### src/rtl/ppu_regs.sv
// ppu_regs: CPU-visible PPU register file ($2000-$3FFF, mirrored every 8 bytes).
// Holds control/mask/status, loopy scroll state, the PPUDATA read buffer and the NMI level.
module ppu_regs #(
  parameter int unsigned INC_DOWN = 32
) (
  input  logic        clk,
  input  logic        rst,
  input  logic [15:0] addr,
  input  logic        rw,
  input  logic [7:0]  data_i,
  output logic [7:0]  data_o,
  output logic        nmi,
  input  logic        vblank_set,
  input  logic        vblank_clr,
  input  logic        spr0_hit,
  input  logic        spr_ovf,
  output logic [7:0]  ctrl,
  output logic [7:0]  mask,
  output logic [14:0] t_addr,
  output logic [14:0] v_addr,
  output logic [2:0]  fine_x,
  output logic        vram_rd,
  output logic        vram_wr,
  output logic [13:0] vram_addr,
  output logic [7:0]  vram_wdata,
  input  logic [7:0]  vram_rdata
);
  localparam int unsigned VW = 15;
  localparam int unsigned AW = 14;

  logic          wr_acc, rd_acc, stat_rd;
  logic [2:0]    sel;
  logic [VW-1:0] inc;
  logic          w, vblank, rd_pend;
  logic [7:0]    io_latch, rd_buf;
  logic          unused_addr;

  logic [7:0]    ctrl_n, mask_n, io_n, rd_buf_n, vram_wdata_n;
  logic [VW-1:0] t_n, v_n;
  logic [2:0]    fine_x_n;
  logic          w_n, vblank_n, nmi_n, vram_rd_n, vram_wr_n, rd_pend_n;
  logic [AW-1:0] vram_addr_n;

  assign sel         = addr[2:0];
  assign wr_acc      = (addr[15:13] == 3'b001) && !rw;
  assign rd_acc      = (addr[15:13] == 3'b001) && rw;
  assign inc         = ctrl[2] ? VW'(INC_DOWN) : VW'(1);
  assign unused_addr = ^addr[12:3];

  // Read mux reflects the state before this cycle's access takes effect.
  always_comb begin
    data_o = 8'h00;
    if (rd_acc) begin
      case (sel)
        3'd0:    data_o = ctrl;
        3'd1:    data_o = mask;
        3'd2:    data_o = {vblank, spr0_hit, spr_ovf, io_latch[4:0]};
        3'd7:    data_o = rd_buf;
        default: data_o = io_latch;
      endcase
    end
  end

  // Next-state: register writes, read side effects, vblank/NMI and VRAM strobes.
  always_comb begin
    ctrl_n       = ctrl;
    mask_n       = mask;
    t_n          = t_addr;
    v_n          = v_addr;
    fine_x_n     = fine_x;
    w_n          = w;
    io_n         = io_latch;
    stat_rd      = 1'b0;
    vram_rd_n    = 1'b0;
    vram_wr_n    = 1'b0;
    vram_addr_n  = vram_addr;
    vram_wdata_n = vram_wdata;
    rd_pend_n    = vram_rd;
    rd_buf_n     = rd_pend ? vram_rdata : rd_buf;

    if (wr_acc) begin
      io_n = data_i;
      case (sel)
        3'd0: begin
          ctrl_n       = data_i;
          t_n[11:10]   = data_i[1:0];
        end
        3'd1: mask_n = data_i;
        3'd5: begin
          if (!w) begin
            t_n[4:0]   = data_i[7:3];
            fine_x_n   = data_i[2:0];
            w_n        = 1'b1;
          end else begin
            t_n[14:12] = data_i[2:0];
            t_n[9:5]   = data_i[7:3];
            w_n        = 1'b0;
          end
        end
        3'd6: begin
          if (!w) begin
            t_n[13:8]  = data_i[5:0];
            t_n[14]    = 1'b0;
            w_n        = 1'b1;
          end else begin
            t_n[7:0]   = data_i;
            v_n        = t_n;
            w_n        = 1'b0;
          end
        end
        3'd7: begin
          vram_wr_n    = 1'b1;
          vram_addr_n  = v_addr[AW-1:0];
          vram_wdata_n = data_i;
          v_n          = v_addr + inc;
        end
        default: ;
      endcase
    end

    if (rd_acc) begin
      case (sel)
        3'd2: begin
          stat_rd      = 1'b1;
          w_n          = 1'b0;
        end
        3'd7: begin
          vram_rd_n    = 1'b1;
          vram_addr_n  = v_addr[AW-1:0];
          v_n          = v_addr + inc;
        end
        default: ;
      endcase
    end

    // Clear (pulse or status read) beats a coincident set, suppressing that NMI.
    vblank_n = (vblank | vblank_set) & ~vblank_clr & ~stat_rd;
    nmi_n    = ctrl_n[7] & vblank_n;
  end

  always_ff @(posedge clk) begin
    if (rst) begin
      ctrl       <= 8'h00;
      mask       <= 8'h00;
      t_addr     <= '0;
      v_addr     <= '0;
      fine_x     <= 3'd0;
      w          <= 1'b0;
      vblank     <= 1'b0;
      io_latch   <= 8'h00;
      rd_buf     <= 8'h00;
      rd_pend    <= 1'b0;
      nmi        <= 1'b0;
      vram_rd    <= 1'b0;
      vram_wr    <= 1'b0;
      vram_addr  <= '0;
      vram_wdata <= 8'h00;
    end else begin
      ctrl       <= ctrl_n;
      mask       <= mask_n;
      t_addr     <= t_n;
      v_addr     <= v_n;
      fine_x     <= fine_x_n;
      w          <= w_n;
      vblank     <= vblank_n;
      io_latch   <= io_n;
      rd_buf     <= rd_buf_n;
      rd_pend    <= rd_pend_n;
      nmi        <= nmi_n;
      vram_rd    <= vram_rd_n;
      vram_wr    <= vram_wr_n;
      vram_addr  <= vram_addr_n;
      vram_wdata <= vram_wdata_n;
    end
  end

endmodule

### config.mk
export PLATFORM = asap7
export DESIGN_NAME = ppu_regs
export DESIGN_NICKNAME = d
export VERILOG_FILES = /design/src/rtl/ppu_regs.sv
export SDC_FILE = /design/constraint.sdc
export NUM_CORES = 1
export LEC_CHECK = 0
export BUFFER_PORTS_ARGS = -buffer_cell BUFx4_ASAP7_75t_R
export CAP_MARGIN = 20
export CORE_MARGIN = 2
export CORE_UTILIZATION = 50
export CORNER = BC
export DETAILED_ROUTE_END_ITERATION = 10
export HOLD_SLACK_MARGIN = 10.0
export PLACE_DENSITY = 0.82
export SYNTH_ARGS = -nofsm -noshare
export SYNTH_HDL_FRONTEND = slang
export SYNTH_SLANG_ARGS = --single-unit
### constraint.sdc
# times in ps, capacitances in fF
create_clock -name clk -period 180 [get_ports clk]
set_input_delay 27 -clock clk [delete_from_list [all_inputs] [get_ports clk]]
set_output_delay 27 -clock clk [all_outputs]
set_load 3 [all_outputs]
### asap7_excerpts/config.mk
# Excerpt of asap7/config.mk
# A value set with ?= is a default, which the design's own settings replace.
export DONT_USE_CELLS          = *x1p*_ASAP7* *xp*_ASAP7*
export DONT_USE_CELLS          += SDF* ICG*
export IO_PLACER_H             ?= M4
export IO_PLACER_V             ?= M5
export PLACE_DENSITY ?= 0.60
export MIN_ROUTING_LAYER       ?= M2
export MIN_CLK_ROUTING_LAYER   ?= M4
export MAX_ROUTING_LAYER       ?= M7
### asap7_excerpts/tech.lef
# Excerpt of asap7/lef/asap7_tech_1x_201209.lef
LAYER M1
  TYPE ROUTING ;
  DIRECTION VERTICAL ;
  PITCH 0.036 ;
  WIDTH 0.018 ;
END M1
LAYER M2
  TYPE ROUTING ;
  DIRECTION HORIZONTAL ;
  WIDTH 0.018 ;
  PITCH 0.045 0.036 ;
END M2
LAYER M3
  TYPE ROUTING ;
  DIRECTION VERTICAL ;
  PITCH 0.036 ;
  WIDTH 0.018 ;
END M3
LAYER M4
  TYPE ROUTING ;
  DIRECTION HORIZONTAL ;
  PITCH 0.048 ;
  WIDTH 0.024 ;
END M4
LAYER M5
  TYPE ROUTING ;
  DIRECTION VERTICAL ;
  PITCH 0.048 ;
  WIDTH 0.024 ;
END M5
LAYER M6
  TYPE ROUTING ;
  DIRECTION HORIZONTAL ;
  PITCH 0.064 ;
  WIDTH 0.032 ;
END M6
LAYER M7
  TYPE ROUTING ;
  DIRECTION VERTICAL ;
  PITCH 0.064 ;
  WIDTH 0.032 ;
  TYPE ROUTING ;
  DIRECTION VERTICAL ;
END M7
# Excerpt of asap7/lef/asap7sc7p5t_28_R_1x_220121a.lef
SITE asap7sc7p5t
  CLASS CORE ;
  SIZE 0.054 BY 0.270 ;
END asap7sc7p5t
### asap7_excerpts/setRC.tcl
# Excerpt of asap7/setRC.tcl
# Resistance in kohm and capacitance in fF, per um of wire. Final timing uses extracted values instead.
set_layer_rc -layer M2 -resistance 4.62311E-02 -capacitance 1.84542E-01
set_layer_rc -layer M3 -resistance 3.63251E-02 -capacitance 1.53955E-01
set_layer_rc -layer M4 -resistance 2.03083E-02 -capacitance 1.89434E-01
set_layer_rc -layer M5 -resistance 1.93005E-02 -capacitance 1.71593E-01
set_layer_rc -layer M6 -resistance 1.18619E-02 -capacitance 1.76146E-01
set_layer_rc -layer M7 -resistance 1.25311E-02 -capacitance 1.47030E-01
set_wire_rc -signal -resistance 3.23151E-02 -capacitance 1.73323E-01
set_wire_rc -clock -resistance 5.13971E-02 -capacitance 1.44549E-01
### asap7_excerpts/cells.lib
/* An excerpt, not the whole library; the values are those that the flow read. It holds, for a
   selection of cell families, the type with the most total area after synthesis of run 1. It also
   covers part of the worst setup path after layout of run 1. Some of that path's arcs have their
   delay table, in full. Where several tables fit an arc's edges, the slowest sets its delay; tables
   that set no delay on this path are left out. Further tables are examples, with their first few
   index points only. Units and nominal conditions, the same in each file, are given once. Other
   cells, attributes and tables are omitted. */
/* asap7/lib/NLDM/asap7sc7p5t_AO_RVT_FF_nldm_211120.lib.gz */
library (asap7sc7p5t_AO_RVT_FF_nldm_211120) {
  delay_model : table_lookup;
  capacitive_load_unit (1,ff);
  leakage_power_unit : "1pW";
  time_unit : "1ps";
  voltage_unit : "1V";
  nom_temperature : 0;
  nom_voltage : 0.77;
  operating_conditions (PVT_0P77V_0C) {
    process : 1;
    temperature : 0;
    voltage : 0.77;
  }
  lu_table_template (delay_template_7x7_x1) {
    variable_1 : input_net_transition;
    variable_2 : total_output_net_capacitance;
  }
  cell (AO32x1_ASAP7_75t_R) {
    area : 0.11664;
    pin (Y) {
      direction : output;
      function : "(A1 * A2 * A3) + (B1 * B2)";
      timing () {
        related_pin : "A2";
        timing_sense : positive_unate;
        timing_type : combinational;
        when : "(A1 * A3 * !B1 * !B2)";
        cell_rise (delay_template_7x7_x1) {
          index_1 ("5, 10, 20, 40, 80, 160, 320");
          index_2 ("0.72, 1.44, 2.88, 5.76, 11.52, 23.04, 46.08");
          values ( \
            "16.8222, 19.3459, 23.7142, 31.6409, 46.882, 77.0978, 137.395", \
            "17.8329, 20.3579, 24.7239, 32.6523, 47.8959, 78.1151, 138.413", \
            "19.8181, 22.3486, 26.7208, 34.64, 49.8944, 80.1098, 140.404", \
            "22.7385, 25.3188, 29.7577, 37.7795, 53.0763, 83.2973, 143.608", \
            "26.8593, 29.4885, 33.9669, 42.0048, 57.391, 87.7325, 148.062", \
            "31.8453, 34.6522, 39.2447, 47.2546, 62.6536, 93.0044, 153.536", \
            "37.2865, 40.4176, 45.3549, 53.6382, 69.0748, 99.3713, 159.874" \
          );
        }
      }
    }
    pin (A1) {
      direction : input;
      capacitance : 0.555933;
    }
    pin (A2) {
      direction : input;
      capacitance : 0.469737;
    }
    pin (A3) {
      direction : input;
      capacitance : 0.517448;
    }
    pin (B1) {
      direction : input;
      capacitance : 0.485909;
    }
    pin (B2) {
      direction : input;
      capacitance : 0.443089;
    }
  }
}
/* asap7/lib/NLDM/asap7sc7p5t_INVBUF_RVT_FF_nldm_220122.lib.gz */
library (asap7sc7p5t_INVBUF_RVT_FF_nldm_211120) {
  cell (INVx1_ASAP7_75t_R) {
    area : 0.04374;
    leakage_power () {
      value : 32.6162;
    }
    pin (Y) {
      direction : output;
      function : "!A";
    }
    pin (A) {
      direction : input;
      capacitance : 0.683716;
    }
  }
}
/* asap7/lib/NLDM/asap7sc7p5t_OA_RVT_FF_nldm_211120.lib.gz */
library (asap7sc7p5t_OA_RVT_FF_nldm_211120) {
  power_lut_template (power_template_7x7_x1) {
    variable_1 : input_transition_time;
    variable_2 : total_output_net_capacitance;
  }
  cell (OA211x2_ASAP7_75t_R) {
    area : 0.11664;
    leakage_power () {
      value : 109.87;
    }
    pin (Y) {
      direction : output;
      function : "(A1 * B * C) + (A2 * B * C)";
      internal_power () {
        related_pin : "C";
        when : "(!A1 * A2 * B)";
        rise_power (power_template_7x7_x1) {
          index_1 ("5, 10, 20");
          index_2 ("1.44, 2.88");
          values ( \
            "0.241871, 0.248194", \
            "0.239628, 0.245737", \
            "0.236844, 0.242005" \
          );
        }
      }
    }
    pin (A1) {
      direction : input;
      capacitance : 0.541166;
    }
    pin (A2) {
      direction : input;
      capacitance : 0.570419;
    }
    pin (B) {
      direction : input;
      capacitance : 0.437017;
    }
    pin (C) {
      direction : input;
      capacitance : 0.447261;
    }
  }
}
/* asap7/lib/NLDM/asap7sc7p5t_SIMPLE_RVT_FF_nldm_211120.lib.gz */
library (asap7sc7p5t_SIMPLE_RVT_FF_nldm_250407) {
  lu_table_template (delay_template_7x7) {
    variable_1 : input_net_transition;
    variable_2 : total_output_net_capacitance;
  }
  cell (FAx1_ASAP7_75t_R) {
    area : 0.20412;
    pin (CON) {
      direction : output;
      function : "(!A * !B) + (!A * !CI) + (!B * !CI)";
      timing () {
        related_pin : "A";
        timing_sense : negative_unate;
        timing_type : combinational;
        when : "(!B * CI)";
        cell_fall (delay_template_7x7) {
          index_1 ("5, 10, 20, 40, 80, 160, 320");
          index_2 ("0.72, 1.44, 2.88, 5.76, 11.52, 23.04, 46.08");
          values ( \
            "11.2868, 14.2678, 20.1642, 31.8846, 55.2723, 101.961, 195.449", \
            "12.3864, 15.3753, 21.2833, 33.0175, 56.4085, 103.143, 196.633", \
            "14.2631, 17.4043, 23.3177, 35.0709, 58.4742, 105.228, 198.661", \
            "16.9753, 20.5431, 27.0434, 39.0475, 62.503, 109.279, 202.736", \
            "20.6857, 25.0048, 32.6845, 46.1267, 70.4982, 117.272, 210.781", \
            "25.0819, 30.6385, 40.4044, 56.6744, 84.2886, 133.316, 226.885", \
            "29.6008, 37.0411, 49.752, 70.578, 104.432, 160.376, 258.969" \
          );
        }
      }
    }
    pin (SN) {
      direction : output;
      function : "(A * B * !CI) + (A * !B * CI) + (!A * B * CI) + (!A * !B * !CI)";
    }
    pin (A) {
      direction : input;
      capacitance : 2.04328;
    }
    pin (B) {
      direction : input;
      capacitance : 2.24198;
    }
    pin (CI) {
      direction : input;
      capacitance : 1.65129;
    }
  }
  cell (NAND2x1_ASAP7_75t_R) {
    area : 0.08748;
    cell_leakage_power : 73.0228;
    leakage_power () {
      value : 73.0228;
    }
    pin (Y) {
      direction : output;
      function : "(!A) + (!B)";
    }
    pin (A) {
      direction : input;
      capacitance : 1.07898;
    }
    pin (B) {
      direction : input;
      capacitance : 1.08055;
    }
  }
  cell (OR3x1_ASAP7_75t_R) {
    area : 0.08748;
    pin (Y) {
      direction : output;
      function : "(A) + (B) + (C)";
      timing () {
        related_pin : "A";
        timing_sense : positive_unate;
        timing_type : combinational;
        cell_fall (delay_template_7x7) {
          index_1 ("5, 10, 20, 40, 80, 160, 320");
          index_2 ("0.72, 1.44, 2.88, 5.76, 11.52, 23.04, 46.08");
          values ( \
            "17.9991, 20.5635, 24.8166, 32.2026, 45.8747, 72.5993, 125.823", \
            "19.2306, 21.7854, 26.045, 33.4353, 47.1098, 73.841, 127.065", \
            "22.079, 24.6317, 28.8915, 36.2849, 49.9621, 76.7037, 129.928", \
            "26.5332, 29.1725, 33.542, 41.0852, 54.8386, 81.5859, 134.822", \
            "33.1559, 35.8486, 40.2492, 47.8224, 61.7935, 88.764, 142.04", \
            "43.2044, 46.103, 50.6897, 58.3465, 72.2511, 99.2284, 152.798", \
            "59.3552, 62.4705, 67.4788, 75.4555, 89.3861, 116.242, 169.615" \
          );
        }
      }
    }
    pin (A) {
      direction : input;
      capacitance : 0.653695;
    }
    pin (B) {
      direction : input;
      capacitance : 0.613187;
    }
    pin (C) {
      direction : input;
      capacitance : 0.646268;
    }
  }
}
/* asap7/lib/NLDM/asap7sc7p5t_SEQ_RVT_FF_nldm_220123.lib */
library (asap7sc7p5t_SEQ_RVT_FF_nldm_220123) {
  power_lut_template (passive_power_template_7x1) {
    variable_1 : input_transition_time;
  }
  cell (DFFHQNx1_ASAP7_75t_R) {
    area : 0.2916;
    leakage_power () {
      value : 150.698;
    }
    pin (QN) {
      direction : output;
      function : "IQN";
    }
    pin (CLK) {
      direction : input;
      capacitance : 0.52201;
      internal_power () {
        when : "(!D * !QN)";
        fall_power (passive_power_template_7x1) {
          index_1 ("5, 10");
          values ( \
            "0.729938, 0.724046" \
          );
        }
      }
    }
    pin (D) {
      direction : input;
      capacitance : 0.62135;
    }
    ff (IQN,IQNN) {
      clocked_on : "CLK";
      next_state : "!D";
    }
  }
}
=== Use of the excerpt's cells after synthesis of run 1 ===
{| class="wikitable"
|+ Cells by type
! cell !! count !! area (sq um)
|-
| DFFHQNx1 || 93 || 27.119
|-
| OA211x2 || 70 || 8.165
|-
| NAND2x1 || 73 || 6.386
|-
| INVx1 || 88 || 3.849
|-
| OR3x1 || 23 || 2.012
|-
| AO32x1 || 10 || 1.166
|-
| FAx1 || 1 || 0.204
|-
| types not in the excerpt (32) || 199 || 20.514
|-
| all cells || 557 || 69.415
|}

=== Worst setup path after layout of run 1, arc by arc ===
Loads are pin plus wire capacitance. Wire resistance can move a delay away from a plain table lookup.

* Path type: reg-to-reg
* Launch clock arrival: 47.9 ps

{| class="wikitable"
|+ Arcs
! cell !! arc !! edge in and out !! input wire delay (ps) !! input slew (ps) !! load capacitance (fF) !! cell delay (ps) !! arrival at the output (ps)
|-
| DFFHQNx1 || CLK to QN || rise to rise || 0.0 || 21.6 || 2.12 || 44.0 || 91.9
|-
| BUFx3 || A to Y || rise to rise || 0.3 || 21.7 || 2.71 || 17.5 || 109.8
|-
| INVx4 || A to Y || rise to fall || 0.2 || 9.2 || 1.57 || 4.5 || 114.5
|-
| OR3x1 || A to Y || fall to fall || 0.2 || 4.7 || 2.13 || 22.4 || 137.1
|-
| NOR2x1 || B to Y || fall to rise || 0.3 || 16.2 || 3.11 || 15.6 || 153.0
|-
| FAx1 || A to CON || rise to fall || 0.4 || 23.1 || 3.10 || 24.6 || 178.0
|-
| INVx1 || A to Y || fall to rise || 0.5 || 40.8 || 1.33 || 14.9 || 193.5
|-
| AO21x1 || A1 to Y || rise to rise || 0.0 || 17.9 || 0.65 || 14.1 || 207.6
|-
| AO32x1 || A2 to Y || rise to rise || 0.1 || 7.5 || 0.91 || 17.9 || 225.6
|-
| OA21x2 || A2 to Y || rise to rise || 0.1 || 11.7 || 0.77 || 15.9 || 241.5
|}

* Arrival time: 241.6 ps
* Required time: 221.2 ps
* Slack: -20.4 ps

==> results of run 1 <==
==> layout make-up <==
type / count / area, um^2 / area share
timing repair buffer: 225 / 22.0 / 0.237
inverter: 89 / 3.97 / 0.0428
tap: 86 / 2.51 / 0.0270
clock buffer: 14 / 2.06 / 0.0222
multi-input combinational: 336 / 34.9 / 0.376
clock inverter: 2 / 0.204 / 0.00220
sequential: 93 / 27.2 / 0.293
==> kinds of logic (layout without fill, tap and decap cells) <==
group,count (synthesis),in the layout
adders and majority gates,1,1
xor gates and xnor gates,2,2
DFF,93,93
AOI/OAI and AO/OA,168,169
and+or+nand+nor,164,164
buffers and inverters,129,330
==> stage by stage <==
step	instances	hold WS (ps)	setup TNS (ps)	power, mW
2_1_floorplan	557	36.0	-56.5	0.915
3_3_place_gp	787	37.5	-465	0.977
3_5_place_dp	787	37.9	-551	0.979
4_1_cts	838	12.5	-131	1.54
5_1_grt	845	11.9	-222	1.57
6_report	845	13.6	-148	1.54
==> worst max-delay path by stage <==
| stage | startpoint | slack, ps | end |
|---|---|---|---|
| finish | ctrl[2] | -20 | v_addr[7] |
| global route | ctrl[2] | -25 | v_addr[7] |
| CTS | ctrl[2] | -18 | data_o[2] |
| detailed placement | addr[14] | -15 | t_addr[6] |
| global placement | addr[14] | -13 | t_addr[5] |
| floorplan | ctrl[2] | -19 | v_addr[7] |
==> sequential cells by signal (all words and copies together) (netlist names) <==
register    count
t_addr         15
v_addr         15
vram_addr      14
ctrl            8
io_latch        8
mask            8
rd_buf          8
vram_wdata      8
fine_x          3
nmi             1
rd_pend         1
vblank          1
vram_rd         1
vram_wr         1
w               1
==> metal layers <==
metal,vias to the layer above,GRT usage,wire length [um]
M1,2306,-,-
M2,3123,0.184,641
M3,478,0.182,898
M4,99,0.0246,214
M5,0,0.0353,101
M6,0,0,0
M7,-,0,0
==> cells in the mapped netlist (2+ instances only) <==
cell type | n | area share
AND2x2 | 9 | 0.011
AND3x1 | 10 | 0.013
AND4x2 | 2 | 0.0034
AO21x1 | 34 | 0.043
AO22x1 | 2 | 0.0038
AO32x1 | 10 | 0.017
AOI21x1 | 11 | 0.018
BUFx2 | 22 | 0.023
BUFx3 | 10 | 0.013
BUFx6f | 5 | 0.011
BUFx8 | 2 | 0.0050
DFFHQNx1 | 93 | 0.39
INVx1 | 88 | 0.055
NAND2x1 | 73 | 0.092
NOR2x1 | 24 | 0.030
OA211x2 | 70 | 0.12
OA21x2 | 16 | 0.024
OA222x2 | 8 | 0.020
OA22x2 | 9 | 0.019
OAI21x1 | 3 | 0.0050
OAI22x1 | 2 | 0.0042
OR2x2 | 5 | 0.0063
OR2x4 | 2 | 0.0034
OR3x1 | 23 | 0.029
OR4x1 | 10 | 0.015
==> worst max-delay path: stages, from the launching register on <==
cell and delay, ps:
DFFHQNx1 44, BUFx3 18, INVx4 5, OR3x1 22, NOR2x1 16, FAx1 25
INVx1 15, AO21x1 14, AO32x1 18, OA21x2 16
==> report_power, final <==
part           leakage (nW)  total [mW]  switching, mW  internal (mW)
registers              15.5       0.790        0.00578          0.784
logic                  53.1       0.169         0.0825         0.0868
clock network          1.94       0.583          0.279          0.304
==> timing repair <==
action                     CTS  global route
setup endpoints to repair   16            21
hold endpoints to repair    51             0
resized for setup           12             2
setup buffers               15             8
cloned                       1             0
hold buffers                19             0
pin swaps                   20            10
==> summary.txt, run 1 <==
Outcome
  • Status: finished, violations left
  • Failing checks: setup timing

Timing
  • Final period utilization: 1.11
  • Slew @ Worst Pin: 96.2 ps
  • Period minus WS final: approximately 200 ps
  • Final hold violations: 0
  • F_max: 4990 MHz
  • Rel. slew slack: 0.699
  • RSZ-0062 raised after global routing: true
  • Slew Limit Fails: 0
  • Clk_skew: 3.86 ps
  • Setup-failing EPs final: 17
  • Final WS setup: -20.4 ps

Logic synthesis
  • Adder-Cell Fraction of Synth Area: 0.00294
  • Synthesized area per cell: 0.125 um^2
  • Compound-Gate Fraction of Synth Area: 0.279
  • Seq cells post-synth: 93
  • Ys Warns: 1
  • Syn Inst Count: 557
  • Ys flop type: DFFHQNx1
  • Syn_nets: 597
  • Simple-gate share of the synthesized area: 0.213
  • Asr flop ratio synth: 0
  • Cell area after synthesis: 69.4 um^2
  • Part of the Yosys area used for sequential elements: 0.391
  • Main combinational cell family by area after synthesis: compound AO/OA/AOI/OAI gates
  • Post-synthesis xor/xnor area fraction: 0.00483
  • Yosys cell types: 39

Clocking
  • CTS root buffer: BUFx4
  • Clock transition at the registers of the reported paths: 22 ps
  • Clk Latency, worst-skew pair: 50 ps
  • Clock buffer depth: 2
  • Total CTS buffers: 9
  • CTS Sinks: 93
  • TritonCTS clock tree: built
  • # H-tree levels: 3

Detailed routing
  • Vias per cell: 7.11
  • Initial DRC Count: 145
  • DR DRC count: 0
  • Antenna-violating nets left: 0
  • WL per Instance: 2.20 um
  • Via count: 6006
  • Post-Route WL: 1860 um
  • Drt first pass iters: 4

Cells and area
  • Nets: 794
  • Final core occ: 0.682
  • Final Cell Area: 92.8 um^2
  • Commonest non-fill, non-tap cell in the layout: BUFx4
  • Area grow syn2layout: 33.6%
  • Most frequent cells in the layout: 111 x BUFx4, 90 x DFFHQNx1, 87 x INVx1
  • Fill cells: 668
  • Number of diodes: 0
  • Layout cell share with drive strength beyond 1: 0.494

Worst setup path
  • R2R Path End: v_addr[7]
  • CP endpoint kind: flip-flop
  • Worst r2r src: ctrl[2]
  • Crit path DAT: 242 ps
  • Required time worst endpoint: 221 ps
  • R2r setup slk: -20 ps
  • Setup CP Type: reg -> reg
  • CP Launch Type: flip-flop
  • Worst r2r path cells: 9
  • Critical Path Fanout Max: 3

Global route
  • First-pass GRT wire length: roughly 2800 um
  • Congestion Overflow GR: 0
  • Number of global-route vias before repair: 5621
  • GRT Overall Usage: 0.0877
  • Largest net degree at the start of global routing: 41

Hold path
  • Hold_sp: vram_rdata[3]
  • Worst Hold End: rd_buf[3]
  • Hold Crit Class: in -> reg
  • Worst hold stages: 3

Floorplan
  • Die area: 249 um^2
  • Initial Util: 0.510
  • Die Span X: between 15 and 20 um
  • I/O Pins: about 120
  • Core area: 136 um^2
  • Row count: 43
  • Die height: 15.8 um

Pwr
  • Worst vdd ir: ~0.0070 V
  • Pleak: 70.5 nW
  • PwrDens: 16600 mW/mm^2

Placement
  • Place WS: -15.1 ps
  • Routability cong.: 0.607
  • Dpl hpwl: 1380 um
  • Area after DPL: 86.7 um^2
  • I/O Buffers: 110

Flow run
  • Max-cap violations: 0
Power figures use the tool's default switching activity.
==> inputs of run 2 (changes only) <==
- ABC_AREA: unset -> 1
==> run 2 against run 1 <==
  * The run still ends with setup timing unresolved
  * Routed wire length increased by 1.5%
  * Sequential share of layout area decreased by 2.1 points
  * Clock skew increased by 0.15 ps
  * Largest cell class unchanged
  * Largest power group unchanged
==> summary.txt, run 2 <==
Cells and area
  • Final core occ: 0.700
  • Largest regs: t_addr x15, v_addr x15, vram_addr x14
  • Register Area: 27.1 um^2
  • Layout cell share with drive strength beyond 1: 0.535
  • Commonest non-fill, non-tap cell in the layout: BUFx4
  • Area grow syn2layout: 37.4%
  • Nets: around 870
  • Fill cells: 680
  • Fin cells: 921
  • Number of diodes: 0
  • Most frequent cells in the layout: 105 x BUFx4, 93 x INVx1, 92 x OA21x2
  • Final Cell Area: 99.7 um^2
  • Multi-input logic area: between 30 and 40 um^2

Logic synthesis
  • Most frequent cell after synthesis: INVx1
  • Syn_nets: approximately 650
  • Ys flop type: DFFHQNx1
  • Area leader, netlist: DFFHQNx1
  • Seq cells post-synth: 93
  • Part of the Yosys area used for sequential elements: 0.374
  • Synthesized area per cell: 0.120 um^2
  • Top cells by area, synth: DFFHQNx1 37%, OA21x2 13%, NAND2x1 8.8%
  • Post-synth top area share: 0.374
  • Syn Inst Count: 605
  • Cell area after synthesis: 72.6 um^2
  • Ys Warns: 1
  • Asr flop ratio synth: 0
  • Yosys cell types: 32
  • Commonest cells post-synth: 107 x INVx1, 93 x DFFHQNx1, 92 x OA21x2

Detailed routing
  • WL per Instance: 2.04 um
  • Antenna-violating nets left: 0
  • Initial DRC Count: 122
  • Post-Route WL: 1880 um
  • Vias per cell: 6.62
  • Via count: 6097
  • Drt first pass iters: 4
  • DR DRC count: 0

Timing
  • Slew @ Worst Pin: 87.0 ps
  • Period minus WS final: 210 ps
  • Setup-failing EPs final: 21
  • Final WS setup: -30.2 ps
  • Final period utilization: 1.17
  • Hold slack: 13.0 ps
  • Final hold violations: 0
  • Rel. slew slack: 0.728
  • Clk_skew: 4.00 ps
  • F_max: around 4800 MHz
  • Slew Limit Fails: 0
  • RSZ-0062 raised after global routing: true

Pwr
  • Worst vdd ir: around 0.0043 V
  • Pleak: between 70 and 80 nW
  • PwrDens: 14800 mW/mm^2

Floorplan
  • Row count: 44
  • Die height: 16.0 um
  • I/O Pins: roughly 120
  • Die Span X: between 15 and 20 um
  • Initial Util: 0.509
  • Core area: ~140 um^2
  • Die area: roughly 260 um^2

Worst setup path
  • Critical Path Fanout Max: 2
  • Crit path DAT: 183 ps
  • Required time worst endpoint: 153 ps
  • CP endpoint kind: output pin
  • Setup CP Type: reg -> out
  • CP Launch Type: flip-flop

Placement
  • Placed instance count: 852
  • Place WS: -37.0 ps
  • I/O Buffers: 110
  • Area after DPL: between 90 and 100 um^2
  • Dpl hpwl: 1450 um
  • Routability cong.: 0.563

Outcome
  • Status: finished, violations left
  • Failing checks: setup timing

Global route
  • Largest net degree at the start of global routing: 57
  • First-pass GRT wire length: a little under 3000 um
  • Number of global-route vias before repair: ~5800
  • GRT Overall Usage: 0.0873
  • Congestion Overflow GR: 0

Clocking
  • # H-tree levels: 3
  • Clock transition at the registers of the reported paths: 23 ps
  • Clock buffer depth: 2
  • Total CTS buffers: 9
  • TritonCTS clock tree: built
  • Clk Latency, worst-skew pair: 51 ps
  • CTS root buffer: BUFx4
  • CTS Sinks: 93

Flow run
  • Max-cap violations: 0

Hold path
  • Hold Crit Class: in -> reg
run 2: cell types whose count changed after synthesis, moves of 6 or more:
cell	previous run	this run
AND3x1	10	22
AO21x1	34	9
AOI21x1	11	37
AOI22x1	0	6
INVx1	88	107
INVx2	0	8
NOR2x1	24	38
OA211x2	70	36
OA21x2	16	92
OA222x2	8	0
OA22x2	9	0
OAI21x1	3	9
OR3x1	23	0
OR4x1	10	1
run 2: cell families (layout without fill, tap and decap cells):
logic type               count (synthesis)  after routing  share of synthesized area
AO/OA/AOI/OAI                          199            199                      0.301
AND/OR/NAND/NOR                        164            164                      0.213
buffers and inverters                  146            374                      0.105
flip-flops                              93             93                      0.374
XOR/XNOR                                 2              2                    0.00442
adder cells (fa/ha/maj)                  1              1                    0.00281
run 2: critical path, cell delays in order (launching register included):
cell and delay (ps):
DFFHQNx1 45, BUFx6f 17, INVx5 5, BUFx6f 12
AOI22x1 9, OA21x2 18, AOI21x1 8, BUFx4f 16
run 2: path summary, 6_finish.rpt:
kind | slack [ps] | start | to | depth (start not counted)
max | -30 | ctrl[2] | data_o[2] | 7
min | 13 | vram_rdata[6] | rd_buf[6] | 3
max reg2reg | -26 | ctrl[2] | v_addr[12] | 9
min reg2reg | 36 | vram_rd | rd_pend | 1
run 2: cell type report:
type                       instances  area share
clock buffer                      12      0.0146
clock inverter                     4     0.00366
inverter                         118      0.0591
multi-input combinational        366       0.387
sequential                        93       0.272
tap                               88      0.0257
timing repair buffer             240       0.238
run 2: layer usage:
layer / track usage / wire (um)
M4: 0.0362 / 203
M6: 0 / 0
M3: 0.190 / 981
M7: 0 / 0
M2: 0.171 / 645
M5: 0.0227 / 52
run 2: where the power goes:
part | switching (mW) | total, mW | leakage [nW] | internal [mW]
clock | 0.283 | 0.500 | 1.46 | 0.217
combinational | 0.0961 | 0.192 | 60.3 | 0.0957
sequential | 0.00278 | 0.787 | 15.4 | 0.784
run 2: timing repair:
| action | in CTS | in global routing |
|---|---|---|
| pin swaps | 13 | 15 |
| hold buffers | 17 | 13 |
| hold endpoints to repair | 27 | 16 |
| endpoints found under the setup margin | 21 | 30 |
| setup buffers | 18 | 5 |
| gates resized for setup | 40 | 11 |
run 2: stage by stage:
step	total power, mW	TNS (ps)
floorplan	0.922	-63.6
global placement	0.986	-1352
detailed placement	0.988	-1528
CTS	1.47	-330
global route	1.51	-466
finish	1.48	-346
